## src/rtl/time_display_pkg.sv

```systemverilog
// Shared definitions for the time keeper and its seven-segment display path.
// Contents:
//   SEC_MAX / MIN_MAX / HOUR_MAX : wrap points of the time fields
//   NUM_DIGITS                   : number of multiplexed display digits
//   BLANK                        : all-segments-off pattern (active-high)
//   bcd_t, to_bcd()              : tens/units split of a 0..59 value
//   seg_encode()                 : digit 0..9 -> active-high {dp,g,f,e,d,c,b,a}
package time_display_pkg;

   localparam logic [5:0] SEC_MAX    = 6'd59;
   localparam logic [5:0] MIN_MAX    = 6'd59;
   localparam logic [4:0] HOUR_MAX   = 5'd23;
   localparam int         NUM_DIGITS = 4;
   localparam logic [7:0] BLANK      = 8'h00;

   typedef struct packed {
      logic [3:0] tens;
      logic [3:0] units;
   } bcd_t;

   // Compare/subtract split; the input never exceeds 59, so no divider is needed.
   function automatic bcd_t to_bcd(input logic [5:0] value);
      bcd_t       r;
      logic [5:0] rem;
      r.tens = 4'd0;
      rem    = value;
      if (value >= 6'd50) begin
         r.tens = 4'd5;
         rem    = value - 6'd50;
      end else if (value >= 6'd40) begin
         r.tens = 4'd4;
         rem    = value - 6'd40;
      end else if (value >= 6'd30) begin
         r.tens = 4'd3;
         rem    = value - 6'd30;
      end else if (value >= 6'd20) begin
         r.tens = 4'd2;
         rem    = value - 6'd20;
      end else if (value >= 6'd10) begin
         r.tens = 4'd1;
         rem    = value - 6'd10;
      end
      r.units = rem[3:0];
      return r;
   endfunction

   function automatic logic [7:0] seg_encode(input logic [3:0] digit);
      logic [7:0] seg;
      case (digit)
         4'd0:    seg = 8'h3F;
         4'd1:    seg = 8'h06;
         4'd2:    seg = 8'h5B;
         4'd3:    seg = 8'h4F;
         4'd4:    seg = 8'h66;
         4'd5:    seg = 8'h6D;
         4'd6:    seg = 8'h7D;
         4'd7:    seg = 8'h07;
         4'd8:    seg = 8'h7F;
         4'd9:    seg = 8'h6F;
         default: seg = BLANK;
      endcase
      return seg;
   endfunction

endpackage

```

## src/rtl/seven_seg_encode.sv

```systemverilog
// Combinational seven-segment encoder, active-high segments.
// Ports:
//   digit    in  4  value 0..9 to show
//   blank    in  1  1 = all segments a..g off
//   dp       in  1  decimal point / colon segment
//   segments out 8  {dp,g,f,e,d,c,b,a}
module seven_seg_encode
   import time_display_pkg::*;
(
   input  logic [3:0] digit,
   input  logic       blank,
   input  logic       dp,
   output logic [7:0] segments
);

   // NOTE: every signal assigned in always_comb gets a value on every path,
   // otherwise synthesis infers a latch.
   always_comb begin
      segments    = blank ? BLANK : seg_encode(digit);
      segments[7] = dp;
   end

endmodule

```

## src/rtl/time_keeper_display.sv

```systemverilog
// Hours/minutes/seconds time keeper with manual setting and a 4-digit
// multiplexed seven-segment display (HH:MM or MM:SS, optional 12-hour view,
// blinking colon on digit 2). Single clock; the second rate comes from a
// clock-enable prescaler, not a derived clock.
// Ports:
//   cmosClock          in   1  board clock, rising edge
//   reset              in   1  synchronous, active-high
//   runEnable          in   1  1 = time advances, 0 = prescaler and time frozen
//   setHour            in   1  one-cycle pulse: hour +1
//   setMinute          in   1  one-cycle pulse: minute +1, seconds cleared
//   displayMode        in   1  0 = HH:MM, 1 = MM:SS
//   format12           in   1  1 = 12-hour view (HH:MM only)
//   secondTick         out  1  one-cycle pulse with each seconds increment
//   hours              out  5  0..23
//   minutes            out  6  0..59
//   seconds            out  6  0..59
//   sevenSegmentEnable out  4  bit i selects digit i, d0 rightmost
//   sevenSegmentData   out  8  {dp,g,f,e,d,c,b,a}
module time_keeper_display
   import time_display_pkg::*;
#(
   parameter int TICKS_PER_SECOND = 100000000,
   parameter int REFRESH_DIV      = 100000,
   parameter int ACTIVE_LOW       = 1
) (
   input  logic                  cmosClock,
   input  logic                  reset,
   input  logic                  runEnable,
   input  logic                  setHour,
   input  logic                  setMinute,
   input  logic                  displayMode,
   input  logic                  format12,
   output logic                  secondTick,
   output logic [4:0]            hours,
   output logic [5:0]            minutes,
   output logic [5:0]            seconds,
   output logic [NUM_DIGITS-1:0] sevenSegmentEnable,
   output logic [7:0]            sevenSegmentData
);

   localparam int PRESC_W = (TICKS_PER_SECOND > 1) ? $clog2(TICKS_PER_SECOND) : 1;
   localparam int REF_W   = (REFRESH_DIV > 1) ? $clog2(REFRESH_DIV) : 1;

   localparam logic [PRESC_W-1:0] PRESC_LAST = PRESC_W'(TICKS_PER_SECOND - 1);
   localparam logic [PRESC_W-1:0] PRESC_HALF = PRESC_W'(TICKS_PER_SECOND / 2);
   localparam logic [PRESC_W-1:0] PRESC_ONE  = PRESC_W'(1);
   localparam logic [REF_W-1:0]   REF_LAST   = REF_W'(REFRESH_DIV - 1);
   localparam logic [REF_W-1:0]   REF_ONE    = REF_W'(1);

   // XOR masks applied at the output registers; all ones for an active-low board.
   localparam logic                  INVERT   = (ACTIVE_LOW != 0);
   localparam logic [NUM_DIGITS-1:0] EN_MASK  = {NUM_DIGITS{INVERT}};
   localparam logic [7:0]            SEG_MASK = {8{INVERT}};

   logic [PRESC_W-1:0] presc;
   logic [REF_W-1:0]   refresh_cnt;
   logic [1:0]         scan_idx;

   logic set_any;
   assign set_any = setHour | setMinute;

   // ---------------------------------------------------------------------------
   // Prescaler, time cascade and manual setting. A set pulse restarts the
   // second and swallows a tick that would land on the same edge.
   // ---------------------------------------------------------------------------
   // NOTE: sequential state uses non-blocking assignments so every register
   // samples the pre-edge values, matching the flop hardware.
   always_ff @(posedge cmosClock) begin
      if (reset) begin
         presc      <= '0;
         secondTick <= 1'b0;
         hours      <= '0;
         minutes    <= '0;
         seconds    <= '0;
      end else if (set_any) begin
         presc      <= '0;
         secondTick <= 1'b0;
         if (setMinute) begin
            minutes <= (minutes == MIN_MAX) ? 6'd0 : minutes + 6'd1;
            seconds <= '0;
         end
         if (setHour) begin
            hours <= (hours == HOUR_MAX) ? 5'd0 : hours + 5'd1;
         end
      end else if (runEnable && (presc == PRESC_LAST)) begin
         presc      <= '0;
         secondTick <= 1'b1;
         if (seconds == SEC_MAX) begin
            seconds <= '0;
            if (minutes == MIN_MAX) begin
               minutes <= '0;
               hours   <= (hours == HOUR_MAX) ? 5'd0 : hours + 5'd1;
            end else begin
               minutes <= minutes + 6'd1;
            end
         end else begin
            seconds <= seconds + 6'd1;
         end
      end else begin
         secondTick <= 1'b0;
         if (runEnable) presc <= presc + PRESC_ONE;
      end
   end

   // ---------------------------------------------------------------------------
   // Digit scan: each digit is held for REFRESH_DIV cycles.
   // ---------------------------------------------------------------------------
   always_ff @(posedge cmosClock) begin
      if (reset) begin
         refresh_cnt <= '0;
         scan_idx    <= '0;
      end else if (refresh_cnt == REF_LAST) begin
         refresh_cnt <= '0;
         scan_idx    <= scan_idx + 2'd1;
      end else begin
         refresh_cnt <= refresh_cnt + REF_ONE;
      end
   end

   // ---------------------------------------------------------------------------
   // Digit selection
   // ---------------------------------------------------------------------------
   logic [4:0] hour_disp;
   bcd_t       hour_bcd;
   bcd_t       min_bcd;
   bcd_t       sec_bcd;
   logic       colon_lit;
   logic [3:0] cur_digit;
   logic       cur_blank;
   logic       cur_dp;
   logic [7:0] seg_next;
   logic [NUM_DIGITS-1:0] enable_next;

   // 12-hour view: 0 and 12 both read as 12, 13..23 read as 1..11.
   always_comb begin
      hour_disp = hours;
      if (format12 && !displayMode) begin
         if (hours >= 5'd12) hour_disp = hours - 5'd12;
         if (hour_disp == 5'd0) hour_disp = 5'd12;
      end
   end

   assign hour_bcd  = to_bcd({1'b0, hour_disp});
   assign min_bcd   = to_bcd(minutes);
   assign sec_bcd   = to_bcd(seconds);
   // Steady when stopped, otherwise lit for the first half of each second.
   assign colon_lit = !runEnable || (presc < PRESC_HALF);

   always_comb begin
      cur_digit = 4'd0;
      cur_blank = 1'b0;
      cur_dp    = 1'b0;
      case (scan_idx)
         2'd3: begin
            cur_digit = displayMode ? min_bcd.tens : hour_bcd.tens;
            // Leading-zero suppression only in the 12-hour clock view.
            cur_blank = !displayMode && format12 && (hour_bcd.tens == 4'd0);
         end
         2'd2: begin
            cur_digit = displayMode ? min_bcd.units : hour_bcd.units;
            cur_dp    = colon_lit;
         end
         2'd1:    cur_digit = displayMode ? sec_bcd.tens : min_bcd.tens;
         default: cur_digit = displayMode ? sec_bcd.units : min_bcd.units;
      endcase
   end

   assign enable_next = NUM_DIGITS'(1) << scan_idx;

   seven_seg_encode u_encode (
      .digit    (cur_digit),
      .blank    (cur_blank),
      .dp       (cur_dp),
      .segments (seg_next)
   );

   // Enable and data share one register stage so they never skew apart.
   always_ff @(posedge cmosClock) begin
      if (reset) begin
         sevenSegmentEnable <= EN_MASK;
         sevenSegmentData   <= SEG_MASK;
      end else begin
         sevenSegmentEnable <= enable_next ^ EN_MASK;
         sevenSegmentData   <= seg_next ^ SEG_MASK;
      end
   end

endmodule
```

## config.mk

```make
export PLATFORM = ihp-sg13g2
export DESIGN_NAME = time_keeper_display
export DESIGN_NICKNAME = d
export VERILOG_FILES = /design/src/rtl/time_display_pkg.sv /design/src/rtl/seven_seg_encode.sv /design/src/rtl/time_keeper_display.sv
export SDC_FILE = /design/constraint.sdc
export NUM_CORES = 1
export LEC_CHECK = 0
export BUFFER_PORTS_ARGS = -buffer_cell sg13g2_buf_2
export CORE_UTILIZATION = 60
export CTS_BUF_LIST = sg13g2_buf_4 sg13g2_buf_8
export CTS_CLUSTER_DIAMETER = 200
export DETAILED_ROUTE_END_ITERATION = 16
export PLACE_DENSITY = 0.91
export SYNTH_ARGS = -nofsm -noshare
export SYNTH_HDL_FRONTEND = slang
export SYNTH_SLANG_ARGS = --single-unit
```

## constraint.sdc

```tcl
create_clock -name cmosClock -period 2.1 [get_ports cmosClock]
set_clock_uncertainty 0.2 [all_clocks]
set_input_delay 0 -clock cmosClock [delete_from_list [all_inputs] [get_ports cmosClock]]
set_output_delay 0 -clock cmosClock [all_outputs]
set_load 0.02 [all_outputs]
```

==> results of run 1 <==
worst paths after layout:
check	endpoint	from	slack, ps	cells past startpoint
max	sevenSegmentData[0]	minutes[3]	150	10
min	sevenSegmentData[2]	format12	30	6
max reg2reg	sevenSegmentData[0]	minutes[3]	150	10
min reg2reg	refresh_cnt[0]	refresh_cnt[0]	130	1
cells in the final DEF, fill, tap and decap left out, drive strengths merged:
master	count
or4	1
a221oi	10
nor2	81
and4	10
a21oi	34
nor3	16
xor2	26
xnor2	33
buf	106
a22oi	11
tiehi	76
a21o	15
nand2b	28
nand4	14
nand3b	4
inv	36
o21ai	38
nand2	51
nor2b	21
dlygate4sd3	6
nor4	5
and2	13
nand3	21
and3	3
or2	8
or3	5
dfrbpq	76
mux2	7
synthesized netlist by cell type:
master,instances
a21o_1,15
a21oi_1,33
a21oi_2,1
a221oi_1,10
a22oi_1,11
and2_1,13
and3_1,3
and4_1,9
and4_2,1
buf_1,41
buf_4,1
buf_8,2
dfrbpq_1,76
inv_1,31
inv_2,1
mux2_1,7
nand2_1,50
nand2_2,1
nand2b_1,28
nand3_1,21
nand3b_1,4
nand4_1,14
nor2_1,80
nor2_2,1
nor2b_1,21
nor3_1,14
nor3_2,2
nor4_1,4
nor4_2,1
o21ai_1,38
or2_1,8
or3_1,5
or4_1,1
tiehi,1
xnor2_1,33
xor2_1,26
per-layer routing:
metal | vias up | track usage | share of wire
Metal1 | 2312 | - | -
Metal2 | 1935 | 0.238 | 0.54
Metal4 | 5 | 0.00579 | 0.068
Metal3 | 191 | 0.129 | 0.39
Metal5 | - | 0 | 0.0026
worst max-delay path: cells and delay by family, from the launching register on:
| kind | cells | cell delay [ps] |
|---|---|---|
| simple gates | 2 | 360 |
| buf+inv | 3 | 460 |
| flops | 1 | 240 |
| compound gates | 5 | 560 |
layout make-up:
| cell class | instances | area share |
|---|---|---|
| multi-input combinational | 455 | 0.446 |
| timing repair buffer | 95 | 0.0794 |
| inverter | 32 | 0.0172 |
| clock inverter | 4 | 0.00212 |
| sequential | 76 | 0.363 |
| clock buffer | 17 | 0.0382 |
| tie | 76 | 0.0538 |
power breakdown:
part	total, mW	switching, mW	internal, mW
Combinational	0.159	0.101	0.0588
Sequential	1.98	0.0135	1.97
Clock	0.976	0.395	0.580
per-stage QoR:
step	total power [mW]	std cells
floorplan	2.10	683
global route	3.22	755
finish	3.12	755
global placement	2.14	724
detailed placement	2.15	724
CTS	3.13	751
flip-flops by register name (all words and copies together), names as in the netlist:
signal and flops:
scan_idx 2, hours 5, sevenSegmentEnable 4, secondTick 1
minutes 6, seconds 6, sevenSegmentData 8, presc 27
refresh_cnt 17
cells by family (layout without fill, tap and decap cells):
| group | after synthesis | count (layout) | synth area share |
|---|---|---|---|
| AOI/OAI and AO/OA | 108 | 108 | 0.126 |
| xor gates and xnor gates | 59 | 59 | 0.0968 |
| buffers and inverters | 76 | 148 | 0.0605 |
| DFF | 76 | 76 | 0.421 |
| muxes | 7 | 7 | 0.0144 |
| other | 1 | 76 | 0.000821 |
| and+or+nand+nor | 281 | 281 | 0.281 |
what timing repair did:
item / 4_1_cts / 5_1_grt
setup endpoints to repair: 0 / 3
setup buffers: 0 / 4
hold buffers: 6 / 0
hold endpoints to repair: 30 / 0
gates resized for setup: 0 / 0
==> metrics.csv, run 1 <==
metric,value,unit
status,"complete, but fails checks",
failing checks,fanout limit,
Core ar.,14200,um^2
initial antenna violation count,0,
H-tree depth,4,
total grt overflow,0,
Startpoint Class,flip-flop,
max_cap viols,0,
CP max-delay cell,dfrbpq_1,
Rows,31,
Max stage delay on crit path,240,ps
Avg WL per Cell,20.6,um
ranking of synthesized cells by area,"dfrbpq_1 (42%), nor2_1 (6.6%), xnor2_1 (5.4%)",
final hold slack,31.8,ps
Worst EP arrival,1970,ps
Worst Tran Pin Value,362,ps
nets,760,
Setup crit end kind,flip-flop,
count of final setup violators,0,
setup ws final,149,ps
Final Critical Period,1950,ps
worst-path maximum fanout,8,
die height,156,um
synthesized flop and latch total,76,
max-fanout violation count,1,
Fill cells,637,
DRC violations left,0,
Mapped Area,8850,um^2
via density per instance,5.88,
share of cells above drive strength 1,0.0848,
"Distinct cells, synth",36,
Tap Cells,0,
PD cells,304,nW/um^2
initial core utilization,0.624,
Initial DRT Pass Iterations,5,
Die X,156,um
post-route ant nets,0,
Pleak,300,nW
die area,24500,um^2
vias in the first global route,4386,
max-slew violations,0,
cts bufs inserted,17,
Layout area overhead,16.0,%
clock tree buffer depth,2,
CTS tree,built,
ANT cells,0,
Ys Warns,1,
maximum ir drop on the vdd rail,3.67,mV
Sequential cell area,3720,um^2
Layout Utilization,0.724,
fin area,10300,um^2
DRT Metal2 WL,8.41,mm
"Req. time, crit path",2120,ps
HP Class,in2reg,
Avg Inst Size Synth,14.5,um^2
Post-Syn Instances,608,
post-detail-place hpwl,11.8,mm
IO Count,37,
Metal3 WL,6.05,mm
post-synth top area share,0.421,
clock tree sinks,76,
Final Hold Fails,0,
sequential share of the synthesized area,0.421,
Synth area leader,dfrbpq_1,
RSZ-0062 raised after global routing,false,
GRT Util Overall,0.0900,
final period utilization,0.929,
WS Path Type,reg2reg,
pin count of the biggest net entering global routing,17,
setup TNS,0,ps
worst slack at placement,153,ps
clock latency at the later pin of the worst-skew pair,340,ps
vias after detailed routing,4443,
Max Fclk,512,MHz
initial DRC count,285,
critical path cell sequence,"buf_1, buf_1, inv_1, o21ai_1, a21oi_1, o21ai_1, nand3_1, nand2_1, a21o_1, a22oi_1",
WL final,15.6,mm
RePlAce Congestion,0.495,
Max-slew headroom,0.856,
Post-DP Area,9720,um^2
Port Buffers,36,
Metal4 WL,1.05,mm
Root Driver,buf_4,
clk slew on worst S/H paths,40,ps
global-route wire length before repair,25.8,mm
area of the multi-input gates,4580,um^2
Power figures use the tool's default switching activity.
==> inputs of run 2 (changes only) <==
- ABC_AREA: default -> 1
- PLACE_DENSITY: 0.91 -> 0.92
==> run 2 against run 1 <==
The flow still finishes with violations (fanout limit). Cell area decreased by 4.1%. Critical path depth fell by 1. Sequential power about the same. Global-route usage fell by 0.18 points. Total power about the same. First-iteration DRC count is 52% higher. Clock-buffer cell count stayed put. Largest power group unchanged. Highest routed layer unchanged.
==> metrics.csv, run 2 <==
metric,value,unit,change
Root Driver,buf_4,,
status,"complete, but fails checks",,
clk slew on worst S/H paths,40,ps,about the same
"Distinct cells, synth",32,,-11%
vias after detailed routing,4541,,+2.2%
count of final setup violators,0,,unchanged
Synth area leader,dfrbpq_1,,
Core ar.,13200,um^2,-7.1%
WS Path Type,reg2reg,,
"Top FF cell, synth",dfrbpq_1,,
Startpoint Class,flip-flop,,
clock latency at the later pin of the worst-skew pair,330,ps,about the same
clock tree buffer depth,2,,unchanged
"Req. time, crit path",2110,ps,about the same
cts bufs inserted,17,,unchanged
final period utilization,0.964,,+0.0344
hold path cells,3,,-3
most numerous cell in the Yosys netlist,nand2_1,,
Metal3 WL,5.62,mm,-7.2%
HP Class,in2reg,,
die area,23000,um^2,-6.0%
Avg WL per Cell,19.5,um,-5.4%
GRT Util Overall,0.0882,,-0.00183
Max Fclk,494,MHz,-3.6%
initial core utilization,0.620,,-0.00448
RR Startpoint,presc[21],,
clock tree sinks,76,,unchanged
max-slew violations,0,,unchanged
Finished Layout Cells,781,,+3.4%
global-route wire length before repair,24.2,mm,-6.1%
Rows,30,,-3.2%
initial DRC count,434,,+52%
maximum ir drop on the vdd rail,4.94,mV,+35%
max_cap viols,0,,unchanged
CTS tree,built,,
Post-Syn Instances,613,,+0.82%
DRC violations left,0,,unchanged
Setup crit end kind,flip-flop,,
most frequent cells in the layout,"nand2_1 (93), nor2_1 (93), inv_1 (79), tiehi (76), dfrbpq_1 (67)",,
WL final,15.2,mm,-2.1%
vias in the first global route,4020,,-8.3%
Tap Cells,0,,unchanged
post-route ant nets,0,,unchanged
IO Count,37,,unchanged
cell count after placement,718,,-0.83%
worst slack at placement,46.6,ps,-107 ps
setup TNS,0,ps,unchanged
Die X,152,um,-3.1%
ANT cells,0,,unchanged
worst-path maximum fanout,6,,-2
die height,152,um,-3.1%
failing checks,fanout limit,,
number of flip-flops in the largest register,27,,unchanged
Initial DRT Pass Iterations,4,,-1
Final Hold Fails,0,,unchanged
nets,786,,+3.4%
RSZ-0062 raised after global routing,true,,
RePlAce Congestion,0.478,,-3.4%
reg2reg path depth,9,,-1
Worst Tran Pin Value,339,ps,-22.6 ps
initial antenna violation count,0,,unchanged
worst r2r dst,seconds[1],,
max-fanout violation count,1,,unchanged
PD cells,316,nW/um^2,+4.2%
setup ws final,76.4,ps,-72.2 ps
Mapped Area,8160,um^2,-7.7%
startpoint of the worst hold path,reset,,
total grt overflow,0,,unchanged
pin count of the biggest net entering global routing,17,,unchanged
H-tree depth,4,,unchanged
synthesized flop and latch total,76,,unchanged
sequential share of the synthesized area,0.456,,+0.0353
slack of the worst reg-to-reg path,80,ps,-70 ps
Max-slew headroom,0.865,,+0.00902
share of cells above drive strength 1,0.140,,+0.0548
Layout area overhead,20.6,%,
Pleak,264,nW,-12%
via density per instance,5.81,,-1.2%
ranking of synthesized cells by area,"dfrbpq_1 (46%), nand2_1 (8.9%), nor2_1 (8.6%)",,
biggest regs,"presc x27, refresh_cnt x17, sevenSegmentData x8",,
worst hold endpoint,refresh_cnt[4],,
Avg Inst Size Synth,13.3,um^2,-8.5%
Ys Warns,1,,unchanged
Commonest cells post-synth,"nand2_1 (100), nor2_1 (97), inv_1 (78), dfrbpq_1 (76), nor3_1 (63)",,
DRT Metal2 WL,8.36,mm,-0.57%
post-detail-place hpwl,11.1,mm,-5.8%
Worst EP arrival,2030,ps,+60 ps
Biggest register,presc,,
Final Critical Period,2020,ps,+72.2 ps
Port Buffers,36,,unchanged
post-synth top area share,0.456,,+0.0353
Metal4 WL,1.22,mm,+16%
[run 2: report_power, final]
| group | total [mW] | switching [mW] | internal, mW |
|---|---|---|---|
| Clock | 0.966 | 0.387 | 0.579 |
| Sequential | 1.98 | 0.0117 | 1.97 |
| Combinational | 0.166 | 0.109 | 0.0575 |
[run 2: timing repair]
action	in CTS	in global routing
endpoints found under the hold margin	58	0
cloned	0	0
setup endpoints to repair	1	21
pin swaps	1	12
setup buffers	1	32
resized for setup	0	30
hold buffers	9	0
[run 2: how the worst max path moves through the flow]
stage / slack (ps) / to / startpoint
after floorplan: 260 / sevenSegmentData[4] / hours[2]
after global placement: 130 / minutes[5] / presc[21]
after detailed placement: 50 / minutes[5] / presc[21]
after CTS: 4 / minutes[5] / presc[21]
after global routing: -60 / minutes[5] / presc[20]
final: 80 / seconds[1] / presc[21]
[run 2: worst max-delay path, cell delays in order (launching register included)]
cell and delay (ps):
dfrbpq_1 200, nand2_2 80, nor2_1 80, nand4_1 170, nor4_2 150, nand3_1 170
nand2_2 100, nand2_1 140, a221oi_1 170, dlygate4sd3_1 420
[run 2: logic make-up (layout without fill, tap and decap cells)]
logic type,Yosys count,count (layout),synth area share
and+or+nand+nor,362,362,0.375
buffers and inverters,97,190,0.0747
DFF,76,76,0.456
AOI/OAI and AO/OA,73,73,0.0865
xor gates and xnor gates,4,4,0.00711
other,1,76,0.000889
[run 2: routing by layer]
| metal | vias to the layer above | GRT usage | part of all wire |
|---|---|---|---|
| Metal1 | 2308 | - | - |
| Metal2 | 1995 | 0.254 | 0.55 |
| Metal3 | 233 | 0.116 | 0.37 |
| Metal4 | 5 | 0.000789 | 0.080 |
| Metal5 | - | 0 | 0.0022 |
[run 2: area by class of cell]
cell class | count | area (um^2)
Sequential cell | 76 | 3740
Tie cell | 76 | 552
Multi-Input combinational cell | 439 | 3900
Clock buffer | 17 | 392
Clock inverter | 4 | 21.8
Timing Repair Buffer | 91 | 809
Inverter | 78 | 430
Fill cell | 570 | 3330
[run 2: metrics by stage]
step | hold WS [ps] | area [um^2] | util | power (mW)
global route | 17.4 | 9840 | 0.747 | 3.21
floorplan | -81.1 | 8710 | - | 2.10
finish | 31.3 | 9840 | 0.747 | 3.11
global placement | 4.88 | 8940 | 0.679 | 2.14
CTS | 19.7 | 9510 | 0.722 | 3.12
detailed placement | 11.6 | 8940 | 0.679 | 2.14
==> inputs of run 3 (changes only) <==
- REMOVE_ABC_BUFFERS: default -> 1
==> run 3 against run 2 <==
The run still ends with fanout limit unresolved. Fmax up 1.4%. Non-clock buffer count down 5. Sequential cell count unchanged. Global-route usage down 0.42 points. Routed wire length down 3.9%. Critical path depth up 3. Cell area down 0.44%. Clock power down 1%. Sequential power about the same. Core utilization down 0.33 points. Largest cell class unchanged. Largest power group unchanged.
==> metrics.csv, run 3 (synthesis gave the netlist of run 2 again) <==
metric,value,unit,change
status,"complete, but fails checks",,
failing checks,fanout limit,,
initial core utilization,0.620,,unchanged
H-tree depth,4,,unchanged
global-route wire length before repair,23.4,mm,-3.2%
clk slew on worst S/H paths,30,ps,about the same
WS Path Type,reg2reg,,
ANT cells,0,,unchanged
post-detail-place hpwl,10.6,mm,-4.0%
PD cells,316,nW/um^2,about the same
Layout Utilization,0.744,,-0.00331
Biggest register,presc,,
initial DRC count,393,,-9.4%
Layout area overhead,20.1,%,
total grt overflow,0,,unchanged
WL final,14.6,mm,-3.9%
final hold slack,41.2,ps,+9.95 ps
Max Fclk,501,MHz,+1.4%
Root Driver,buf_4,,
pin count of the biggest net entering global routing,17,,unchanged
die height,152,um,unchanged
Setup crit end kind,flip-flop,,
clock tree sinks,76,,unchanged
vias after detailed routing,4500,,-0.90%
Tap Cells,0,,unchanged
Avg WL per Cell,18.8,um,-3.3%
DRC violations left,0,,unchanged
maximum ir drop on the vdd rail,4.00,mV,-19%
Final Critical Period,2000,ps,-27.3 ps
RSZ-0062 raised after global routing,true,,
max_cap viols,0,,unchanged
Pleak,269,nW,+2.0%
share of cells above drive strength 1,0.142,,+0.00219
Core ar.,13200,um^2,unchanged
setup ws final,104,ps,+27.3 ps
Max-slew headroom,0.864,,-0.000888
GRT Util Overall,0.0840,,-0.00423
vias in the first global route,4093,,+1.8%
Initial DRT Pass Iterations,5,,+1
HP Class,in2reg,,
Worst Tran Pin Value,341,ps,+2.23 ps
max-fanout violation count,1,,unchanged
Port Buffers,36,,unchanged
post-route ant nets,0,,unchanged
die area,23000,um^2,unchanged
final period utilization,0.951,,-0.0130
nets,781,,-0.64%
"Req. time, crit path",2110,ps,about the same
Die X,152,um,unchanged
Worst EP arrival,2010,ps,-20 ps
most frequent cells in the layout,"nand2_1 (94), nor2_1 (94), inv_1 (76), tiehi (76), dfrbpq_1 (68)",,
Startpoint Class,flip-flop,,
Final Hold Fails,0,,unchanged
clock tree buffer depth,2,,unchanged
biggest regs,"presc x27, refresh_cnt x17, sevenSegmentData x8",,
cts bufs inserted,17,,unchanged
worst-path maximum fanout,7,,+1
max-slew violations,0,,unchanged
Rows,30,,unchanged
RePlAce Congestion,0.480,,+0.38%
number of flip-flops in the largest register,27,,unchanged
Max stage delay on crit path,240,ps,-180 ps
count of final setup violators,0,,unchanged
clock latency at the later pin of the worst-skew pair,330,ps,about the same
CP max-delay cell,dfrbpq_1,,
initial antenna violation count,0,,unchanged
Finished Layout Cells,776,,-0.64%
via density per instance,5.80,,-0.26%
CTS tree,built,,
critical path cell sequence,"nand3_1, o21ai_1, nand2_1, nand3_1, xnor2_1, a21oi_1, o21ai_1, and2_1, nand2_2, nand2b_2, a21oi_2, nand2b_1",,
worst slack at placement,59.9,ps,+13.3 ps
cell count after placement,718,,unchanged
IO Count,37,,unchanged
total power,3.10,mW,-0.44%
-- run 3: cell count changes in the layout (fill, tap and decap cells not counted), moves of 2 or more --
cell | previous run | this run
buf_1 | 45 | 42
dlygate4sd3_1 | 9 | 7
inv_1 | 79 | 76
inv_2 | 3 | 6
nand2b_1 | 11 | 9
nand2b_2 | 0 | 2
-- run 3: where the power goes --
part           switching, mW  internal (mW)
Combinational          0.107         0.0563
Sequential            0.0119           1.97
Clock                  0.376          0.579
-- run 3: per-layer routing --
metal / vias to the layer above / share of wire / wire [um] / track usage
Metal1: 2305 / - / - / -
Metal2: 1953 / 0.55 / 8040 / 0.236
Metal3: 238 / 0.37 / 5390 / 0.111
Metal4: 4 / 0.081 / 1180 / 0.00572
Metal5: - / 0.00082 / 12 / 0
-- run 3: path summary, 6_finish.rpt --
kind,start,to,slack [ps],cells after the start
worst max-delay path,minutes[1],sevenSegmentData[4],100,12
worst min-delay path,reset,hours[1],40,3
worst max register to register,minutes[1],sevenSegmentData[4],100,12
worst min register to register,refresh_cnt[0],refresh_cnt[0],90,1
-- run 3: cell type report --
class                   count  area (um^2)
clock inverters             4         21.8
fillers                   566         3370
repair buffers             86          755
inverters                  78          435
multi-input cells         439         3900
flip-flops and latches     76         3740
tie cells                  76          552
clock buffers              17          392
-- run 3: repair_timing --
item / CTS / global route
resized for setup: 0 / 31
setup endpoints to repair: 0 / 17
hold endpoints to repair: 52 / 0
hold buffers: 8 / 0
setup buffers: 0 / 30
-- run 3: worst max-delay path, delay by kind of cell, from the launching register on --
kind             cells  cell delay (ps)
AND/OR/NAND/NOR      7              870
AO/OA/AOI/OAI        4              460
flip-flops           1              240
XOR/XNOR             1              110
-- run 3: per-stage QoR --
stage	cell area (um^2)	TNS, ps
4_1_cts	9490	0
2_1_floorplan	8520	0
3_5_place_dp	8940	0
6_report	9800	0
3_3_place_gp	8940	0
5_1_grt	9800	-438
